`config.mk`:
```
export PLATFORM = asap7
export DESIGN_NAME = led_event_encoder
export DESIGN_NICKNAME = d
export VERILOG_FILES = /design/src/rtl/led_event_encoder.sv
export SDC_FILE = /design/constraint.sdc
export NUM_CORES = 1
export LEC_CHECK = 0
export BUFFER_PORTS_ARGS = -buffer_cell BUFx2_ASAP7_75t_R
export CAP_MARGIN = 25
export CORE_MARGIN = 1
export CORE_UTILIZATION = 45
export CORNER = WC
export DETAILED_ROUTE_END_ITERATION = 8
export PLACE_DENSITY = 0.71
export SYNTH_ARGS = -nofsm -noshare
export SYNTH_HDL_FRONTEND = slang
export SYNTH_SLANG_ARGS = --single-unit
```
`constraint.sdc`:
```
# times in ps, capacitances in fF
create_clock -name clk_3125KHz -period 500 [get_ports clk_3125KHz]
set_input_delay 25 -clock clk_3125KHz [delete_from_list [all_inputs] [get_ports clk_3125KHz]]
set_output_delay 25 -clock clk_3125KHz [all_outputs]
set_load 2 [all_outputs]
```
`src/rtl/led_event_encoder.sv`:
```
// LED event encoder: debounces the fault and node sensors, tracks the pick/drop sequence for one zone, and drives status LEDs.
// Latency: every output is registered and changes 1 cycle after the event that qualifies it; sensors add 2 sync cycles plus DEB_CYCLES.
// Backpressure: none; the arm and planner pulses are consumed in the cycle they arrive, and pulses with no effect in the current state are dropped.
module led_event_encoder #(
  parameter int DEB_CYCLES  = 3125,
  parameter int HOLD_CYCLES = 3125000
) (
  input  logic       clk_3125KHz,
  input  logic       rst_n,
  input  logic [1:0] unit_sel,
  input  logic       fault_sense,
  input  logic       node_sense,
  input  logic       pick_done,
  input  logic       drop_done,
  input  logic       run_done,
  output logic       fault_detect,
  output logic       block_picked,
  output logic       node_flag,
  output logic       object_drop,
  output logic       run_complete,
  output logic       EU_fault_flag,
  output logic       CU_fault_flag,
  output logic       RU_fault_flag
);

  // The debounce counter must reach DEB_CYCLES itself, so it gets one extra value
  localparam int DW = (DEB_CYCLES > 0) ? $clog2(DEB_CYCLES + 1) : 1;
  localparam int HW = (HOLD_CYCLES > 1) ? $clog2(HOLD_CYCLES) : 1;
  localparam logic [DW-1:0] DEB_MAX  = DW'(DEB_CYCLES);
  localparam logic [DW-1:0] DEB_LAST = DW'((DEB_CYCLES > 0) ? DEB_CYCLES - 1 : 0);
  localparam logic [HW-1:0] HOLD_LAST = HW'((HOLD_CYCLES > 0) ? HOLD_CYCLES - 1 : 0);

  typedef enum logic [2:0] {
    IDLE    = 3'd0,
    ARMED   = 3'd1,
    FAULT   = 3'd2,
    HOLDING = 3'd3,
    DROPPED = 3'd4,
    DONE    = 3'd5
  } state_t;

  state_t        state, state_nxt;
  logic [1:0]    zone, zone_nxt;
  logic [HW-1:0] hold_cnt, hold_nxt;

  logic          fault_s1, fault_s2, node_s1, node_s2;
  logic          fault_deb, node_deb;
  logic [DW-1:0] fault_cnt, node_cnt;
  logic          node_rise;
  logic          zone_on;

  // Two-flop synchronisers for the raw, asynchronous sensor levels
  always_ff @(posedge clk_3125KHz or negedge rst_n) begin
    if (!rst_n) begin
      fault_s1 <= 1'b0;
      fault_s2 <= 1'b0;
      node_s1  <= 1'b0;
      node_s2  <= 1'b0;
    end else begin
      fault_s1 <= fault_sense;
      fault_s2 <= fault_s1;
      node_s1  <= node_sense;
      node_s2  <= node_s1;
    end
  end

  // Fault debounce: the level flips on the DEB_CYCLES-th consecutive disagreeing cycle
  always_ff @(posedge clk_3125KHz or negedge rst_n) begin
    if (!rst_n) begin
      fault_deb <= 1'b0;
      fault_cnt <= '0;
    end else if (fault_s2 == fault_deb) begin
      fault_cnt <= '0;
    end else if (fault_cnt >= DEB_LAST) begin
      fault_deb <= fault_s2;
      fault_cnt <= '0;
    end else if (fault_cnt != DEB_MAX) begin
      fault_cnt <= fault_cnt + DW'(1);
    end
  end

  // Node flips high in exactly the cycle the debounced level is about to rise
  assign node_rise = node_s2 && !node_deb && (node_cnt >= DEB_LAST);

  // Node debounce, with the flag registered alongside the debounced level
  always_ff @(posedge clk_3125KHz or negedge rst_n) begin
    if (!rst_n) begin
      node_deb  <= 1'b0;
      node_cnt  <= '0;
      node_flag <= 1'b0;
    end else begin
      node_flag <= node_rise && (state != DONE) && !run_done;
      if (node_s2 == node_deb) begin
        node_cnt <= '0;
      end else if (node_cnt >= DEB_LAST) begin
        node_deb <= node_s2;
        node_cnt <= '0;
      end else if (node_cnt != DEB_MAX) begin
        node_cnt <= node_cnt + DW'(1);
      end
    end
  end

  // Next-state logic; run_done overrides everything, otherwise one listed transition per state
  always_comb begin
    state_nxt = state;
    zone_nxt  = zone;
    hold_nxt  = hold_cnt;
    if (run_done) begin
      state_nxt = DONE;
      zone_nxt  = 2'b00;
      hold_nxt  = '0;
    end else begin
      case (state)
        IDLE: begin
          if (unit_sel != 2'b00) begin
            state_nxt = ARMED;
            zone_nxt  = unit_sel;
          end
        end
        ARMED: begin
          if (fault_deb) state_nxt = FAULT;
        end
        FAULT: begin
          if (pick_done) state_nxt = HOLDING;
        end
        HOLDING: begin
          if (drop_done) begin
            state_nxt = DROPPED;
            hold_nxt  = HOLD_LAST;
          end
        end
        DROPPED: begin
          if (hold_cnt == '0) begin
            state_nxt = IDLE;
            zone_nxt  = 2'b00;
          end else begin
            hold_nxt = hold_cnt - HW'(1);
          end
        end
        DONE: begin
          state_nxt = DONE;
        end
        default: begin
          state_nxt = IDLE;
          zone_nxt  = 2'b00;
          hold_nxt  = '0;
        end
      endcase
    end
  end

  // Zone LEDs light in every active state between arming and the return to IDLE
  assign zone_on = (state_nxt == ARMED) || (state_nxt == FAULT) ||
                   (state_nxt == HOLDING) || (state_nxt == DROPPED);

  // State register with outputs decoded from the next state so they land on the same edge
  always_ff @(posedge clk_3125KHz or negedge rst_n) begin
    if (!rst_n) begin
      state         <= IDLE;
      zone          <= 2'b00;
      hold_cnt      <= '0;
      fault_detect  <= 1'b0;
      block_picked  <= 1'b0;
      object_drop   <= 1'b0;
      run_complete  <= 1'b0;
      EU_fault_flag <= 1'b0;
      CU_fault_flag <= 1'b0;
      RU_fault_flag <= 1'b0;
    end else begin
      state         <= state_nxt;
      zone          <= zone_nxt;
      hold_cnt      <= hold_nxt;
      fault_detect  <= (state_nxt == FAULT);
      block_picked  <= (state_nxt == HOLDING);
      object_drop   <= (state_nxt == DROPPED);
      run_complete  <= (state_nxt == DONE);
      EU_fault_flag <= zone_on && (zone_nxt == 2'b01);
      CU_fault_flag <= zone_on && (zone_nxt == 2'b10);
      RU_fault_flag <= zone_on && (zone_nxt == 2'b11);
    end
  end

endmodule

```
`asap7_excerpts/config.mk`:
```
# Some lines of asap7/config.mk
# A value set with ?= is a default, which the design's own settings replace.
export DONT_USE_CELLS          = *x1p*_ASAP7* *xp*_ASAP7*
export DONT_USE_CELLS          += SDF* ICG*
export IO_PLACER_H             ?= M4
export IO_PLACER_V             ?= M5
export PLACE_DENSITY ?= 0.60
export MIN_ROUTING_LAYER       ?= M2
export MIN_CLK_ROUTING_LAYER   ?= M4
export MAX_ROUTING_LAYER       ?= M7
```
`asap7_excerpts/tech.lef`:
```
# Some lines of asap7/lef/asap7_tech_1x_201209.lef
LAYER M1
  TYPE ROUTING ;
  DIRECTION VERTICAL ;
  PITCH 0.036 ;
  WIDTH 0.018 ;
END M1
LAYER M2
  TYPE ROUTING ;
  DIRECTION HORIZONTAL ;
  WIDTH 0.018 ;
  PITCH 0.045 0.036 ;
END M2
LAYER M3
  TYPE ROUTING ;
  DIRECTION VERTICAL ;
  PITCH 0.036 ;
  WIDTH 0.018 ;
END M3
LAYER M4
  TYPE ROUTING ;
  DIRECTION HORIZONTAL ;
  PITCH 0.048 ;
  WIDTH 0.024 ;
END M4
LAYER M5
  TYPE ROUTING ;
  DIRECTION VERTICAL ;
  PITCH 0.048 ;
  WIDTH 0.024 ;
END M5
LAYER M6
  TYPE ROUTING ;
  DIRECTION HORIZONTAL ;
  PITCH 0.064 ;
  WIDTH 0.032 ;
END M6
LAYER M7
  TYPE ROUTING ;
  DIRECTION VERTICAL ;
  PITCH 0.064 ;
  WIDTH 0.032 ;
  TYPE ROUTING ;
  DIRECTION VERTICAL ;
END M7
# Some lines of asap7/lef/asap7sc7p5t_28_R_1x_220121a.lef
SITE asap7sc7p5t
  CLASS CORE ;
  SIZE 0.054 BY 0.270 ;
END asap7sc7p5t
```
`asap7_excerpts/setRC.tcl`:
```
# Some lines of asap7/setRC.tcl
# Resistance in kohm and capacitance in fF, per um of wire. Final timing uses extracted values instead.
set_layer_rc -layer M2 -resistance 4.62311E-02 -capacitance 1.84542E-01
set_layer_rc -layer M3 -resistance 3.63251E-02 -capacitance 1.53955E-01
set_layer_rc -layer M4 -resistance 2.03083E-02 -capacitance 1.89434E-01
set_layer_rc -layer M5 -resistance 1.93005E-02 -capacitance 1.71593E-01
set_layer_rc -layer M6 -resistance 1.18619E-02 -capacitance 1.76146E-01
set_layer_rc -layer M7 -resistance 1.25311E-02 -capacitance 1.47030E-01
set_wire_rc -signal -resistance 3.23151E-02 -capacitance 1.73323E-01
set_wire_rc -clock -resistance 5.13971E-02 -capacitance 1.44549E-01
```
`asap7_excerpts/cells.lib`:
```
/* Excerpt of the cell library that the flow read, with its values unchanged. It holds, for a
   selection of cell families, the type with the most instances after synthesis of the first run. It
   also covers part of the worst setup path after synthesis of the first run. Delay tables are given
   for some arcs of that path, cut to the rows and columns near its slews and loads. Of an arc's
   conditions, only those that set its delay on the path are kept. Units and nominal conditions, the
   same in each file, are given once. Other cells, attributes and tables are omitted. */
/* asap7/lib/NLDM/asap7sc7p5t_AO_RVT_SS_nldm_211120.lib.gz */
library (asap7sc7p5t_AO_RVT_SS_nldm_211120) {
  delay_model : table_lookup;
  capacitive_load_unit (1,ff);
  leakage_power_unit : "1pW";
  time_unit : "1ps";
  voltage_unit : "1V";
  nom_temperature : 100;
  nom_voltage : 0.63;
  operating_conditions (PVT_0P63V_100C) {
    process : 1;
    temperature : 100;
    voltage : 0.63;
  }
  cell (AO21x1_ASAP7_75t_R) {
    area : 0.08748;
    leakage_power () {
      value : 1595.57;
    }
    pin (Y) {
      direction : output;
      function : "(A1 * A2) + (B)";
      max_capacitance : 46.08;
    }
    pin (A1) {
      direction : input;
      capacitance : 0.514506;
      rise_capacitance : 0.514506;
      fall_capacitance : 0.50706;
    }
    pin (A2) {
      direction : input;
      capacitance : 0.528252;
      rise_capacitance : 0.528014;
      fall_capacitance : 0.528252;
    }
    pin (B) {
      direction : input;
      capacitance : 0.529141;
      rise_capacitance : 0.525341;
      fall_capacitance : 0.529141;
    }
  }
}
/* asap7/lib/NLDM/asap7sc7p5t_INVBUF_RVT_SS_nldm_220122.lib.gz */
library (asap7sc7p5t_INVBUF_RVT_SS_nldm_211120) {
  cell (INVx1_ASAP7_75t_R) {
    area : 0.04374;
    leakage_power () {
      value : 707.158;
    }
    pin (Y) {
      direction : output;
      function : "!A";
      max_capacitance : 46.08;
    }
    pin (A) {
      direction : input;
      capacitance : 0.578766;
      rise_capacitance : 0.578766;
      fall_capacitance : 0.578112;
    }
  }
}
/* asap7/lib/NLDM/asap7sc7p5t_SEQ_RVT_SS_nldm_220123.lib */
library (asap7sc7p5t_SEQ_RVT_SS_nldm_220123) {
  lu_table_template (delay_template_7x7) {
    variable_1 : input_net_transition;
    variable_2 : total_output_net_capacitance;
  }
  cell (DFFASRHQNx1_ASAP7_75t_R) {
    area : 0.37908;
    leakage_power () {
      value : 4004.39;
    }
    pin (QN) {
      direction : output;
      function : "IQN";
      max_capacitance : 46.08;
      timing () {
        related_pin : "CLK";
        timing_sense : non_unate;
        timing_type : rising_edge;
        cell_fall (delay_template_7x7) {
          index_1 ("5, 10");
          index_2 ("2.88, 5.76");
          values ( \
            "103.894, 124.444", \
            "105.75, 126.286" \
          );
        }
      }
    }
    pin (CLK) {
      direction : input;
      capacitance : 0.433982;
      rise_capacitance : 0.433982;
      fall_capacitance : 0.433396;
    }
    pin (D) {
      direction : input;
      capacitance : 0.527811;
      rise_capacitance : 0.527811;
      fall_capacitance : 0.521693;
    }
    pin (RESETN) {
      direction : input;
      capacitance : 0.704025;
      rise_capacitance : 0.704025;
      fall_capacitance : 0.701066;
    }
    pin (SETN) {
      direction : input;
      capacitance : 1.02641;
      rise_capacitance : 1.02641;
      fall_capacitance : 1.0259;
    }
    ff (IQN,IQNN) {
      clear : "!SETN";
      clocked_on : "CLK";
      next_state : "!D";
      preset : "!RESETN";
    }
  }
}
/* asap7/lib/NLDM/asap7sc7p5t_SIMPLE_RVT_SS_nldm_211120.lib.gz */
library (asap7sc7p5t_SIMPLE_RVT_SS_nldm_211120) {
  lu_table_template (delay_template_7x7_x1) {
    variable_1 : input_net_transition;
    variable_2 : total_output_net_capacitance;
  }
  cell (AND2x2_ASAP7_75t_R) {
    area : 0.08748;
    pin (Y) {
      direction : output;
      function : "(A * B)";
      max_capacitance : 92.16;
      timing () {
        related_pin : "B";
        timing_sense : positive_unate;
        timing_type : combinational;
        cell_rise (delay_template_7x7_x1) {
          index_1 ("10, 20");
          index_2 ("1.44, 2.88");
          values ( \
            "29.6422, 35.3243", \
            "32.8624, 38.5289" \
          );
        }
      }
    }
    pin (A) {
      direction : input;
      capacitance : 0.447496;
      rise_capacitance : 0.447496;
      fall_capacitance : 0.437154;
    }
    pin (B) {
      direction : input;
      capacitance : 0.490388;
      rise_capacitance : 0.489888;
      fall_capacitance : 0.490388;
    }
  }
  cell (AND3x1_ASAP7_75t_R) {
    area : 0.08748;
    leakage_power () {
      value : 1507.8;
    }
    pin (Y) {
      direction : output;
      function : "(A * B * C)";
      max_capacitance : 46.08;
    }
    pin (A) {
      direction : input;
      capacitance : 0.548668;
      rise_capacitance : 0.547046;
      fall_capacitance : 0.548668;
    }
    pin (B) {
      direction : input;
      capacitance : 0.511133;
      rise_capacitance : 0.511133;
      fall_capacitance : 0.501984;
    }
    pin (C) {
      direction : input;
      capacitance : 0.510343;
      rise_capacitance : 0.510343;
      fall_capacitance : 0.499426;
    }
  }
  cell (NAND2x1_ASAP7_75t_R) {
    area : 0.08748;
    leakage_power () {
      value : 1019.9;
    }
    pin (Y) {
      direction : output;
      function : "(!A) + (!B)";
      max_capacitance : 46.08;
    }
    pin (A) {
      direction : input;
      capacitance : 0.924899;
      rise_capacitance : 0.924899;
      fall_capacitance : 0.89242;
    }
    pin (B) {
      direction : input;
      capacitance : 0.924444;
      rise_capacitance : 0.924352;
      fall_capacitance : 0.924444;
    }
  }
  cell (OR2x2_ASAP7_75t_R) {
    area : 0.08748;
    pin (Y) {
      direction : output;
      function : "(A) + (B)";
      max_capacitance : 92.16;
      timing () {
        related_pin : "B";
        timing_sense : positive_unate;
        timing_type : combinational;
        cell_fall (delay_template_7x7_x1) {
          index_1 ("20, 40");
          index_2 ("1.44, 2.88");
          values ( \
            "38.7949, 44.0292", \
            "45.0362, 50.2291" \
          );
        }
      }
    }
    pin (A) {
      direction : input;
      capacitance : 0.473034;
      rise_capacitance : 0.464643;
      fall_capacitance : 0.473034;
    }
    pin (B) {
      direction : input;
      capacitance : 0.486821;
      rise_capacitance : 0.486821;
      fall_capacitance : 0.485815;
    }
  }
  cell (XOR2x2_ASAP7_75t_R) {
    area : 0.16038;
    pin (Y) {
      direction : output;
      function : "(A * !B) + (!A * B)";
      max_capacitance : 92.16;
      timing () {
        related_pin : "B";
        timing_sense : negative_unate;
        timing_type : combinational;
        when : "A";
        cell_rise (delay_template_7x7_x1) {
          index_1 ("20, 40");
          index_2 ("1.44, 2.88");
          values ( \
            "53.2917, 59.2748", \
            "59.9333, 65.8999" \
          );
        }
      }
    }
    pin (A) {
      direction : input;
      capacitance : 0.847255;
      rise_capacitance : 0.783507;
      fall_capacitance : 0.847255;
    }
    pin (B) {
      direction : input;
      capacitance : 0.901156;
      rise_capacitance : 0.901156;
      fall_capacitance : 0.893152;
    }
  }
}
```
Use of the excerpt's cells after synthesis of the first run
Cells by type
  DFFASRHQNx1: count 65, area 24.640 um^2
  INVx1: count 34, area 1.487 um^2
  AND3x1: count 32, area 2.799 um^2
  NAND2x1: count 30, area 2.624 um^2
  AO21x1: count 24, area 2.100 um^2
  OR2x2: count 18, area 1.575 um^2
  AND2x2: count 15, area 1.312 um^2
  XOR2x2: count 7, area 1.123 um^2
  other types (24): count 111, area 12.539 um^2
  total: count 336, area 50.199 um^2

Slew, load and delay along the worst setup path after synthesis of the first run
Ideal clock, no wire load.
Start of the path
  path type: register to register
  clock arrival at the launching flip-flop: 0.0 ps
Arc by arc
  DFFASRHQNx1: pins CLK->QN, edge in and out rise->fall, input slew 0.0 ps, fanout 5, output load 3.30 fF, arc delay 105.0 ps
  OR5x1: pins E->Y, edge in and out fall->fall, input slew 64.0 ps, fanout 4, output load 2.42 fF, arc delay 94.6 ps
  OR3x1: pins C->Y, edge in and out fall->fall, input slew 44.4 ps, fanout 4, output load 2.42 fF, arc delay 62.3 ps
  OR3x1: pins C->Y, edge in and out fall->fall, input slew 36.1 ps, fanout 3, output load 1.91 fF, arc delay 57.7 ps
  OR2x2: pins B->Y, edge in and out fall->fall, input slew 31.2 ps, fanout 3, output load 2.27 fF, arc delay 45.3 ps
  XOR2x2: pins B->Y, edge in and out fall->rise, input slew 22.3 ps, fanout 1, output load 0.49 fF, arc delay 50.1 ps
  AND2x2: pins B->Y, edge in and out rise->rise, input slew 14.0 ps, fanout 1, output load 0.53 fF, arc delay 27.3 ps
At the end point
  data arrival time: 442.4 ps
  data required time: 466.0 ps
  setup slack: 23.7 ps

==> Implementation_results.wiki, run 1 <==
{| class="wikitable"
! Metric !! Value
|-
| CORE AREA || 108 µm²
|-
| Clock sink count || 65
|-
| Max_slew headroom || 59.2%
|-
| Share of Yosys cell area claimed by the top area cell type || 49.1%
|-
| Sequential area share after synthesis || 49.1%
|-
| Series of cell instances along the critical path || AND5x1 > NAND3x2 > OR4x2 > AND3x2 > AO21x1 > AOI22x1
|-
| Detailed-route vias per instance || 6.44
|-
| Number of cells produced by synthesis || 336
|-
| M3 wirelength from detailed routing || 429 µm
|-
| Total wire length after detailed routing || 855 µm
|-
| Total power || 0.244 mW
|-
| Register bit count reported by yosys || 65
|-
| Warnings from Yosys || 1
|-
| Delay of the slowest cell on the worst path || 102 ps
|-
| Top cell type by total area after synthesis || DFFASRHQNx1
|-
| Adder-cell share of the synthesized area || 0%
|-
| Cts bufs inserted || 9
|-
| CTS tree || built
|-
| Root buffer cell || BUFx2
|-
| Combinational cell fraction of total power || 28.6%
|-
| DR pass1 iterations || 4
|-
| Synthesis-to-finish area growth || 20.0%
|-
| Number of fillers in the final layout || 544
|-
| Leading cell types in the layout, fill and taps excluded || 68 x BUFx2, 65 x DFFASRHQNx1, 65 x TIEHIx1, 34 x INVx1, 32 x AND3x1
|-
| Most common cell after layout, fill and taps aside || BUFx2
|-
| Hpwl dp || 609 µm
|-
| Sequential cell area || 24.6 µm²
|-
| Complex-gate fraction of the synthesized area || 15.9%
|-
| Maximum root-to-sink buffer count || 2
|-
| Global-route wire length before repair || 1470 µm
|-
| DRC violation total after the first TritonRoute iteration || 81
|-
| Worst setup slack after layout || 14.8 ps
|-
| LEAKAGE || 584 nW
|-
| Average size of a mapped cell || 0.149 µm²
|-
| Summed instance area of the synthesized netlist || 50.2 µm²
|-
| Worst slew pin tran || 131 ps
|-
| Largest net degree at the start of global routing || 51
|-
| Fraction of final layout cells sized beyond drive strength 1 || 30.8%
|-
| Largest cells by area after synthesis || DFFASRHQNx1 49%, AND3x1 5.6%, NAND2x1 5.2%, AO21x1 4.2%, OAI21x1 3.7%
|-
| Die Span X || 12.6 µm
|-
| Multi-input combinational cell area || 22.7 µm²
|-
| Drc violations || 0
|-
| Clock insertion delay at the later pin of the skew report || 97 ps
|-
| Routed via count || 3499
|-
| Critical path data arrival time || 549 ps
|-
| Worst Setup Path Type || flip-flop to flip-flop
|-
| Fin Clk Skew || 10.9 ps
|-
| Setup violations, final || 0
|-
| Endpoint type of the worst setup path || flip-flop
|-
| Count of buffers added by post-CTS timing repair for setup || 0
|-
| Net Sw Power || 0.0892 mW
|-
| Final weighted congestion in routability-driven placement || 0.544
|-
| Maximum VDD drop || 1.62 mV
|-
| Crit start category || flip-flop
|-
| Reported max-cap violation count || 0
|-
| Ant diodes || 0
|-
| Number of nets with antenna violations after routing || 0
|-
| Run status || complete, no violations
|-
| Count of standard-cell rows || 38
|-
| Highest routed layer || M5
|-
| Number of distinct library cells after synthesis || 32
|-
| Initial core utilization || 46.5%
|-
| M2 layer wirelength in the final routing || 346 µm
|-
| Required time at the worst-slack endpoint || 563 ps
|-
| Relative contribution of the clock network to total power || 34.5%
|-
| Power density relative to cell area || 4050 mW/mm²
|-
| Path class of the lowest-slack min-delay path || input pin to asynchronous set/reset pin
|-
| Setup slack at placement || 22.0 ps
|-
| Highest net fanout along the worst path || 16
|-
| Vert. Die Dim || 12.6 µm
|-
| Reg power frac || 37.0%
|-
| Vias in the first global route || 3243
|-
| Die ar. || 158 µm²
|-
| Layout Utilization || 55.7%
|-
| Setup Total Neg Slack || 0 ps
|-
| Final-report hold violation count || 0
|-
| Final Net Count || 471
|-
| GR Overflow Total || 0
|-
| CP max stage cell || DFFASRHQNx1
|-
| Final-report max-slew violation count || 0
|-
| Main combinational cell family by area after synthesis || simple AND/OR/NAND/NOR gates
|-
| Sw Ratio || 36.6%
|-
| Max H-tree Level || 3
|-
| Xor and xnor area share after synthesis || 3.19%
|-
| Unrepaired setup endpoints after global routing || false
|-
| Timing-limited maximum frequency || 2060 MHz
|-
| Minimum clock period after layout || 485 ps
|-
| Total track usage || 6.91%
|-
| WL per Instance || 1.57 µm
|-
| M4 WL post-DR || 61 µm
|-
| Number of I/O pins || 17
|-
| Simple-Gate Fraction of Synth Area || 26.3%
|-
| Share of the clock period used by the worst path after layout || 97.0%
|-
| P_int || 0.154 mW
|-
| Clock-pin slew on the worst setup and hold paths || 55 ps
|-
| Count of input and output buffers || 16
|}
-- path summary, 6_finish.rpt --
kind                                   start      endpoint  slack [ps]  cells after the start
worst max-delay path            hold_cnt[11]  hold_cnt[16]          15                      6
worst max register to register  hold_cnt[11]  hold_cnt[16]          15                      6
worst min-delay path                   rst_n  hold_cnt[12]          16                      5
max in group asynchronous              rst_n  hold_cnt[20]         422                      5
min in group clk_3125KHz         fault_sense      fault_s1          24                      5
worst min register to register       node_s1       node_s2          60                      1
-- area by class of cell --
cell class / count / share of cell area (%)
Multi-Input combinational cell: 225 / 37.8
Sequential cell: 65 / 40.9
Tie cell: 65 / 4.72
Clock inverter: 4 / 0.629
Timing Repair Buffer: 62 / 7.72
Clock buffer: 12 / 2.11
Inverter: 34 / 2.47
Tap cell: 76 / 3.68
-- power groups by stage --
stage               Sequential, mW  Combinational (mW)  Clock [mW]
global route                0.0907              0.0734      0.0892
CTS                         0.0902              0.0693      0.0850
detailed placement          0.0928              0.0673           0
global placement            0.0926              0.0668           0
finish                      0.0901              0.0696      0.0841
floorplan                   0.0959              0.0526           0
-- state kept, by name, summed over array words and instances (netlist names), 2 cells and up --
signal	cells
hold_cnt	22
fault_cnt	12
node_cnt	12
state	3
zone	2
-- Yosys cell counts --
cell type     n
AND4x2        4
AND3x1       32
AND2x2       15
AOI221x1      1
BUFx5         1
OA21x2       12
NAND2x1      30
OAI21x1      16
OR4x2         2
AO21x1       24
AND3x2        1
AND4x1        8
AOI21x1       6
XOR2x2        7
INVx1        34
BUFx6f        6
OR3x1        18
NAND3x2       1
NOR2x1        5
BUFx2         4
XNOR2x2       3
OR2x2        18
NAND3x1       1
TIEHIx1       1
OR5x1         2
AO32x1        3
OAI22x1       2
AND5x1        3
OR4x1         2
DFFASRHQNx1  65
AOI22x1       6
OA211x2       3
-- critical path: cells and delay by family (launching register included) --
kind / cells / cell delay, ps
AND/OR/NAND/NOR: 4 / 269
flip-flops: 1 / 102
AO/OA/AOI/OAI: 2 / 80
-- cells by family after synthesis --
group	after synthesis
simple gates	142
xor+xnor	10
flops	65
buf+inv	45
other cells	1
compound gates	73
-- metrics by stage --
stage	hold WS (ps)	instances	area, µm²
5_1_grt	15.4	543	60.2
2_1_floorplan	-3.25	400	53.0
3_3_place_gp	31.8	511	57.3
3_5_place_dp	31.9	511	57.3
6_report	15.6	543	60.2
4_1_cts	1.42	542	60.2
-- timing repair --
item | CTS | global route
hold endpoints to repair | 61 | 1
hold buffers | 15 | 1
endpoints found under the setup margin | 0 | 0
-- routing by layer --
metal / GRT usage (%) / vias up
M7: 0 / -
M6: 0 / 0
M5: 1.93 / 0
M4: 1.70 / 24
M3: 13.6 / 147
M2: 16.7 / 1985
M1: - / 1343
(Power assumes the default switching activity.)
==> run 2: changes to the inputs <==
Settings changed: PLACE_DENSITY 0.71 to default, PLACE_DENSITY_LB_ADDON from default to 0.15.
==> run 2 against run 1 <==
Against the previous run:
- worst hold slack got worse by 7.9 ps
- clock power decreased by 0.7%
- flip-flop and latch count unchanged
- combinational power is 0.7% higher
- die area is the same
- critical endpoint unchanged
- largest cell class unchanged
==> Implementation_results.wiki, run 2 (synthesis gave the netlist of run 1 again) <==
{| class="wikitable"
! Metric !! Value
|-
| Run status || complete, no violations
|-
| Worst Setup Path Type || flip-flop to flip-flop
|-
| Launching instance or port of the critical path || hold_cnt[11]
|-
| Final weighted congestion in routability-driven placement || 0.511
|-
| Total wire length after detailed routing || 851 µm
|-
| Global-route wire length before repair || 1450 µm
|-
| CP max stage cell || DFFASRHQNx1
|-
| CORE AREA || 108 µm²
|-
| Reg with most FFs || hold_cnt
|-
| Worst setup slack after layout || 15.4 ps
|-
| Initial core utilization || 46.5%
|-
| Cts bufs inserted || 9
|-
| Timing-limited maximum frequency || 2060 MHz
|-
| Most common cell after layout, fill and taps aside || BUFx2
|-
| Setup slack at placement || 18.0 ps
|-
| Endpoint type of the worst setup path || flip-flop
|-
| Reported max-cap violation count || 0
|-
| Count of standard-cell rows || 38
|-
| Crit Reg-Reg Startpoint || hold_cnt[11]
|-
| Vias in the first global route || 3281
|-
| Minimum clock period after layout || 485 ps
|-
| Detailed-route vias per instance || 6.30
|-
| Setup violations, final || 0
|-
| Die Span X || 12.6 µm
|-
| Final Net Count || 471
|-
| Crit start category || flip-flop
|-
| Leading cell types in the layout, fill and taps excluded || 67 x BUFx2, 65 x DFFASRHQNx1, 65 x TIEHIx1, 34 x INVx1, 32 x AND3x1
|-
| Count of input and output buffers || 16
|-
| Hpwl dp || 612 µm
|-
| Highest net fanout along the worst path || 17
|-
| Vert. Die Dim || 12.6 µm
|-
| Unrepaired setup endpoints after global routing || false
|-
| Largest net degree at the start of global routing || 49
|-
| Required time at the worst-slack endpoint || 564 ps
|-
| Clock sink count || 65
|-
| Die ar. || 158 µm²
|-
| Hold wc startpoint || drop_done
|-
| GR Overflow Total || 0
|-
| Max H-tree Level || 3
|-
| DRC violation total after the first TritonRoute iteration || 68
|-
| Ant diodes || 0
|-
| Total track usage || 6.83%
|-
| DR pass1 iterations || 4
|-
| Number of I/O pins || 17
|-
| Setup Total Neg Slack || 0 ps
|-
| Critical path data arrival time || 548 ps
|-
| Final-report hold violation count || 0
|-
| Power density relative to cell area || 4040 mW/mm²
|-
| Maximum root-to-sink buffer count || 2
|-
| Fraction of final layout cells sized beyond drive strength 1 || 30.8%
|-
| Maximum VDD drop || 1.53 mV
|-
| Largest regs || hold_cnt (22), fault_cnt (12), node_cnt (12)
|-
| Synthesis-to-finish area growth || 20.2%
|-
| Drc violations || 0
|-
| WL per Instance || 1.57 µm
|-
| Clock-pin slew on the worst setup and hold paths || 55 ps
|-
| Path class of the lowest-slack min-delay path || input pin to flip-flop
|-
| Fin Clk Skew || 10.2 ps
|-
| Series of cell instances along the critical path || AND5x1 > NAND3x2 > OR4x2 > AND3x4 > AO21x1 > AOI22x1
|-
| Clock insertion delay at the later pin of the skew report || 97 ps
|-
| Delay of the slowest cell on the worst path || 103 ps
|-
| Worst slew pin tran || 166 ps
|-
| Max_slew headroom || 48.3%
|-
| Total power || 0.244 mW
|-
| LEAKAGE || 586 nW
|-
| CTS tree || built
|-
| Number of nets with antenna violations after routing || 0
|-
| Routed via count || 3421
|-
| Share of the clock period used by the worst path after layout || 96.9%
|-
| Root buffer cell || BUFx2
|-
| Final-report max-slew violation count || 0
|-
| Number of flip-flops in the largest register || 22
|}
-- run 2: area by class of cell --
cell class / instances / area (µm²)
clock buffers: 12 / 1.24
clock inverters: 4 / 0.394
fillers: 591 / 47.7
inverters: 34 / 1.49
multi-input cells: 225 / 22.8
flip-flops and latches: 65 / 24.6
well taps: 76 / 2.22
tie cells: 65 / 2.84
repair buffers: 62 / 4.67
-- run 2: worst paths after layout --
check                                to  slack [ps]  cells after the start
max in group asynchronous       zone[1]         433                      5
min                            state[1]           8                      4
max reg2reg                hold_cnt[16]          15                      6
min in group asynchronous  fault_cnt[8]          11                      5
min reg2reg                    fault_s2          71                      1
max                        hold_cnt[16]          15                      6
-- run 2: timing repair --
action                     4_1_cts  5_1_grt
setup endpoints to repair        0        2
hold endpoints to repair        59        0
setup buffers                    0        0
hold buffers                    15        0
-- run 2: where the power goes --
group / internal (mW) / switching (mW)
logic: 0.0309 / 0.0388
registers: 0.0855 / 0.00440
clock network: 0.0365 / 0.0469
-- run 2: worst max-delay path, delay by kind of cell, from the launching register on --
family,cells,cell delay [ps]
simple gates,4,273
flops,1,103
compound gates,2,73
-- run 2: routing by layer --
| layer | up-vias | global-route usage, % | wire length (µm) | share of wire [%] |
|---|---|---|---|---|
| M2 | 1934 | 16.1 | 346 | 41 |
| M5 | 0 | 1.65 | 17 | 2.0 |
| M6 | 0 | 0 | 0 | 0 |
| M4 | 21 | 1.90 | 54 | 6.3 |
| M1 | 1343 | - | - | - |
| M7 | - | 0 | 0 | 0 |
| M3 | 123 | 13.8 | 432 | 51 |
-- run 2: through the flow --
step	utilization [%]	instances	area, µm²	hold WS (ps)
floorplan	-	400	53.0	-3.25
detailed placement	53.1	512	57.4	31.9
global placement	53.1	512	57.4	32.0
global route	55.8	543	60.3	4.18
finish	55.8	543	60.3	7.66
CTS	55.7	543	60.2	4.50
==> run 3: changes to the inputs <==
Settings changed: PLACE_DENSITY_LB_ADDON 0.15 to default.
==> run 3 against run 2 <==
Against the previous run:
- non-clock buffer count is 1 higher
- worst hold slack better by 15 ps
- flip-flop and latch count stayed put
- via count is 3.0% higher
- die area stayed put
- first-iteration DRC count is 15% higher
- critical path type unchanged
- sequential share of layout area hardly changed
==> Implementation_results.wiki, run 3 (synthesis gave the netlist of run 1 again) <==
{| class="wikitable"
! Metric !! Value
|-
| Fraction of final layout cells sized beyond drive strength 1 || 30.8%
|-
| Drc violations || 0
|-
| LEAKAGE || 584 nW
|-
| Detailed-route vias per instance || 6.49
|-
| Unrepaired setup endpoints after global routing || false
|-
| Relative contribution of the clock network to total power || 33.3%
|-
| Crit start category || flip-flop
|-
| Sequential cell area || 24.6 µm²
|-
| Net Sw Power || 0.0850 mW
|-
| Most common cell after layout, fill and taps aside || BUFx2
|-
| Final-report hold violation count || 0
|-
| Power density relative to cell area || 3990 mW/mm²
|-
| Combinational cell fraction of total power || 29.3%
|-
| Endpoint type of the worst setup path || flip-flop
|-
| Reg with most FFs || hold_cnt
|-
| Path class of the lowest-slack min-delay path || input pin to asynchronous set/reset pin
|-
| Required time at the worst-slack endpoint || 561 ps
|-
| Vert. Die Dim || 12.6 µm
|-
| Number of fillers in the final layout || 593
|-
| Global-route wire length before repair || 1490 µm
|-
| WL per Instance || 1.64 µm
|-
| Number of flip-flops in the largest register || 22
|-
| Final weighted congestion in routability-driven placement || 0.512
|-
| Total wire length after detailed routing || 889 µm
|-
| Leading cell types in the layout, fill and taps excluded || 70 x BUFx2, 65 x DFFASRHQNx1, 65 x TIEHIx1, 34 x INVx1, 32 x AND3x1
|-
| Count of input and output buffers || 16
|-
| Max H-tree Level || 3
|-
| Setup Total Neg Slack || 0 ps
|-
| Clock-pin slew on the worst setup and hold paths || 46 ps
|-
| Run status || complete, no violations
|-
| P_int || 0.155 mW
|-
| Maximum root-to-sink buffer count || 2
|-
| Count of buffers added by post-CTS timing repair for setup || 0
|-
| Number of nets with antenna violations after routing || 0
|-
| Synthesis-to-finish area growth || 20.1%
|-
| Final Net Count || 472
|-
| DRC violation total after the first TritonRoute iteration || 78
|-
| Die Span X || 12.6 µm
|-
| GR Overflow Total || 0
|-
| Clock insertion delay at the later pin of the skew report || 96 ps
|-
| Minimum clock period after layout || 484 ps
|-
| Largest net degree at the start of global routing || 47
|-
| Initial core utilization || 46.5%
|-
| Reg power frac || 37.4%
|-
| Die ar. || 158 µm²
|-
| Final-report max-slew violation count || 0
|-
| Max_slew headroom || 49.9%
|-
| Total track usage || 7.16%
|-
| Setup slack at placement || 18.1 ps
|-
| DR pass1 iterations || 4
|-
| Slack of the worst reg-to-reg path || 16 ps
|-
| Largest regs || hold_cnt (22), fault_cnt (12), node_cnt (12)
|-
| Worst setup slack after layout || 16.2 ps
|-
| Root buffer cell || BUFx2
|-
| Worst slew pin tran || 160 ps
|-
| Fin Clk Skew || 9.37 ps
|-
| Sw Ratio || 35.3%
|-
| Vias in the first global route || 3264
|-
| Share of the clock period used by the worst path after layout || 96.8%
|-
| Multi-input combinational cell area || 22.8 µm²
|-
| Maximum VDD drop || 1.73 mV
|-
| Timing-limited maximum frequency || 2070 MHz
|-
| Layout Utilization || 55.8%
|-
| Setup violations, final || 0
|-
| Routed via count || 3522
|-
| Count of standard-cell rows || 38
|-
| Worst Setup Path Type || flip-flop to flip-flop
|-
| CORE AREA || 108 µm²
|-
| Worst hold slack after final layout || 22.9 ps
|-
| Ant diodes || 0
|-
| Hpwl dp || 615 µm
|-
| Critical path data arrival time || 545 ps
|-
| Reported max-cap violation count || 0
|-
| Clock sink count || 65
|-
| Cts bufs inserted || 9
|-
| CTS tree || built
|-
| Number of I/O pins || 17
|-
| Highest net fanout along the worst path || 17
|}
==> run 3: cell count changes in the layout (fill, tap and decap cells not counted) <==
cell,change
BUFx8,+1
BUFx3,-1
BUFx6f,+1
BUFx10,-1
INVx4,-1
INVx5,-1
INVx6,-1
BUFx2,+3
==> run 3: cell type report <==
cell class	count	share of cell area, %
well taps	76	3.68
clock inverters	1	0.145
multi-input cells	225	37.9
inverters	34	2.47
tie cells	65	4.72
clock buffers	14	2.42
repair buffers	63	7.79
flip-flops and latches	65	40.9
==> run 3: per-layer routing <==
| metal | vias up | share of wire, % | wire (µm) | GRT usage (%) |
|---|---|---|---|---|
| M5 | 0 | 3.0 | 27 | 2.88 |
| M1 | 1344 | - | - | - |
| M3 | 134 | 53 | 470 | 14.5 |
| M7 | - | 0 | 0 | 0 |
| M4 | 23 | 5.8 | 52 | 1.95 |
| M2 | 2021 | 38 | 339 | 15.8 |
| M6 | 0 | 0 | 0 | 0 |
==> run 3: final timing paths <==
path	from	to	cells after the start
worst min register to register	node_s1	node_s2	1
worst max register to register	hold_cnt[11]	hold_cnt[16]	6
min in group clk_3125KHz	pick_done	block_picked	4
max in group asynchronous	rst_n	node_flag	5
worst min-delay path	rst_n	hold_cnt[12]	5
worst max-delay path	hold_cnt[11]	hold_cnt[16]	6
==> run 3: what timing repair did <==
action | CTS | global route
setup endpoints to repair | 0 | 1
hold buffers | 15 | 1
endpoints found under the hold margin | 57 | 1
==> run 3: metrics by stage <==
step | instances | instance area [µm²] | total power [mW]
2_1_floorplan | 400 | 53.0 | 0.149
3_3_place_gp | 512 | 57.4 | 0.160
3_5_place_dp | 512 | 57.4 | 0.161
4_1_cts | 542 | 60.1 | 0.242
5_1_grt | 543 | 60.3 | 0.250
6_report | 543 | 60.3 | 0.241
==> run 3: power groups by stage <==
stage | Combinational, mW | Sequential [mW] | Clock, mW
finish | 0.0705 | 0.0900 | 0.0802
global route | 0.0741 | 0.0905 | 0.0855
CTS | 0.0702 | 0.0900 | 0.0818
detailed placement | 0.0682 | 0.0926 | 0
global placement | 0.0678 | 0.0925 | 0
floorplan | 0.0526 | 0.0959 | 0
==> run 3: worst max-delay path, cell delays in order (launching register included) <==
cell	delay (ps)
DFFASRHQNx1	101
AND5x1	85
NAND3x2	29
OR4x2	87
AND3x4	69
AO21x1	50
AOI22x1	25
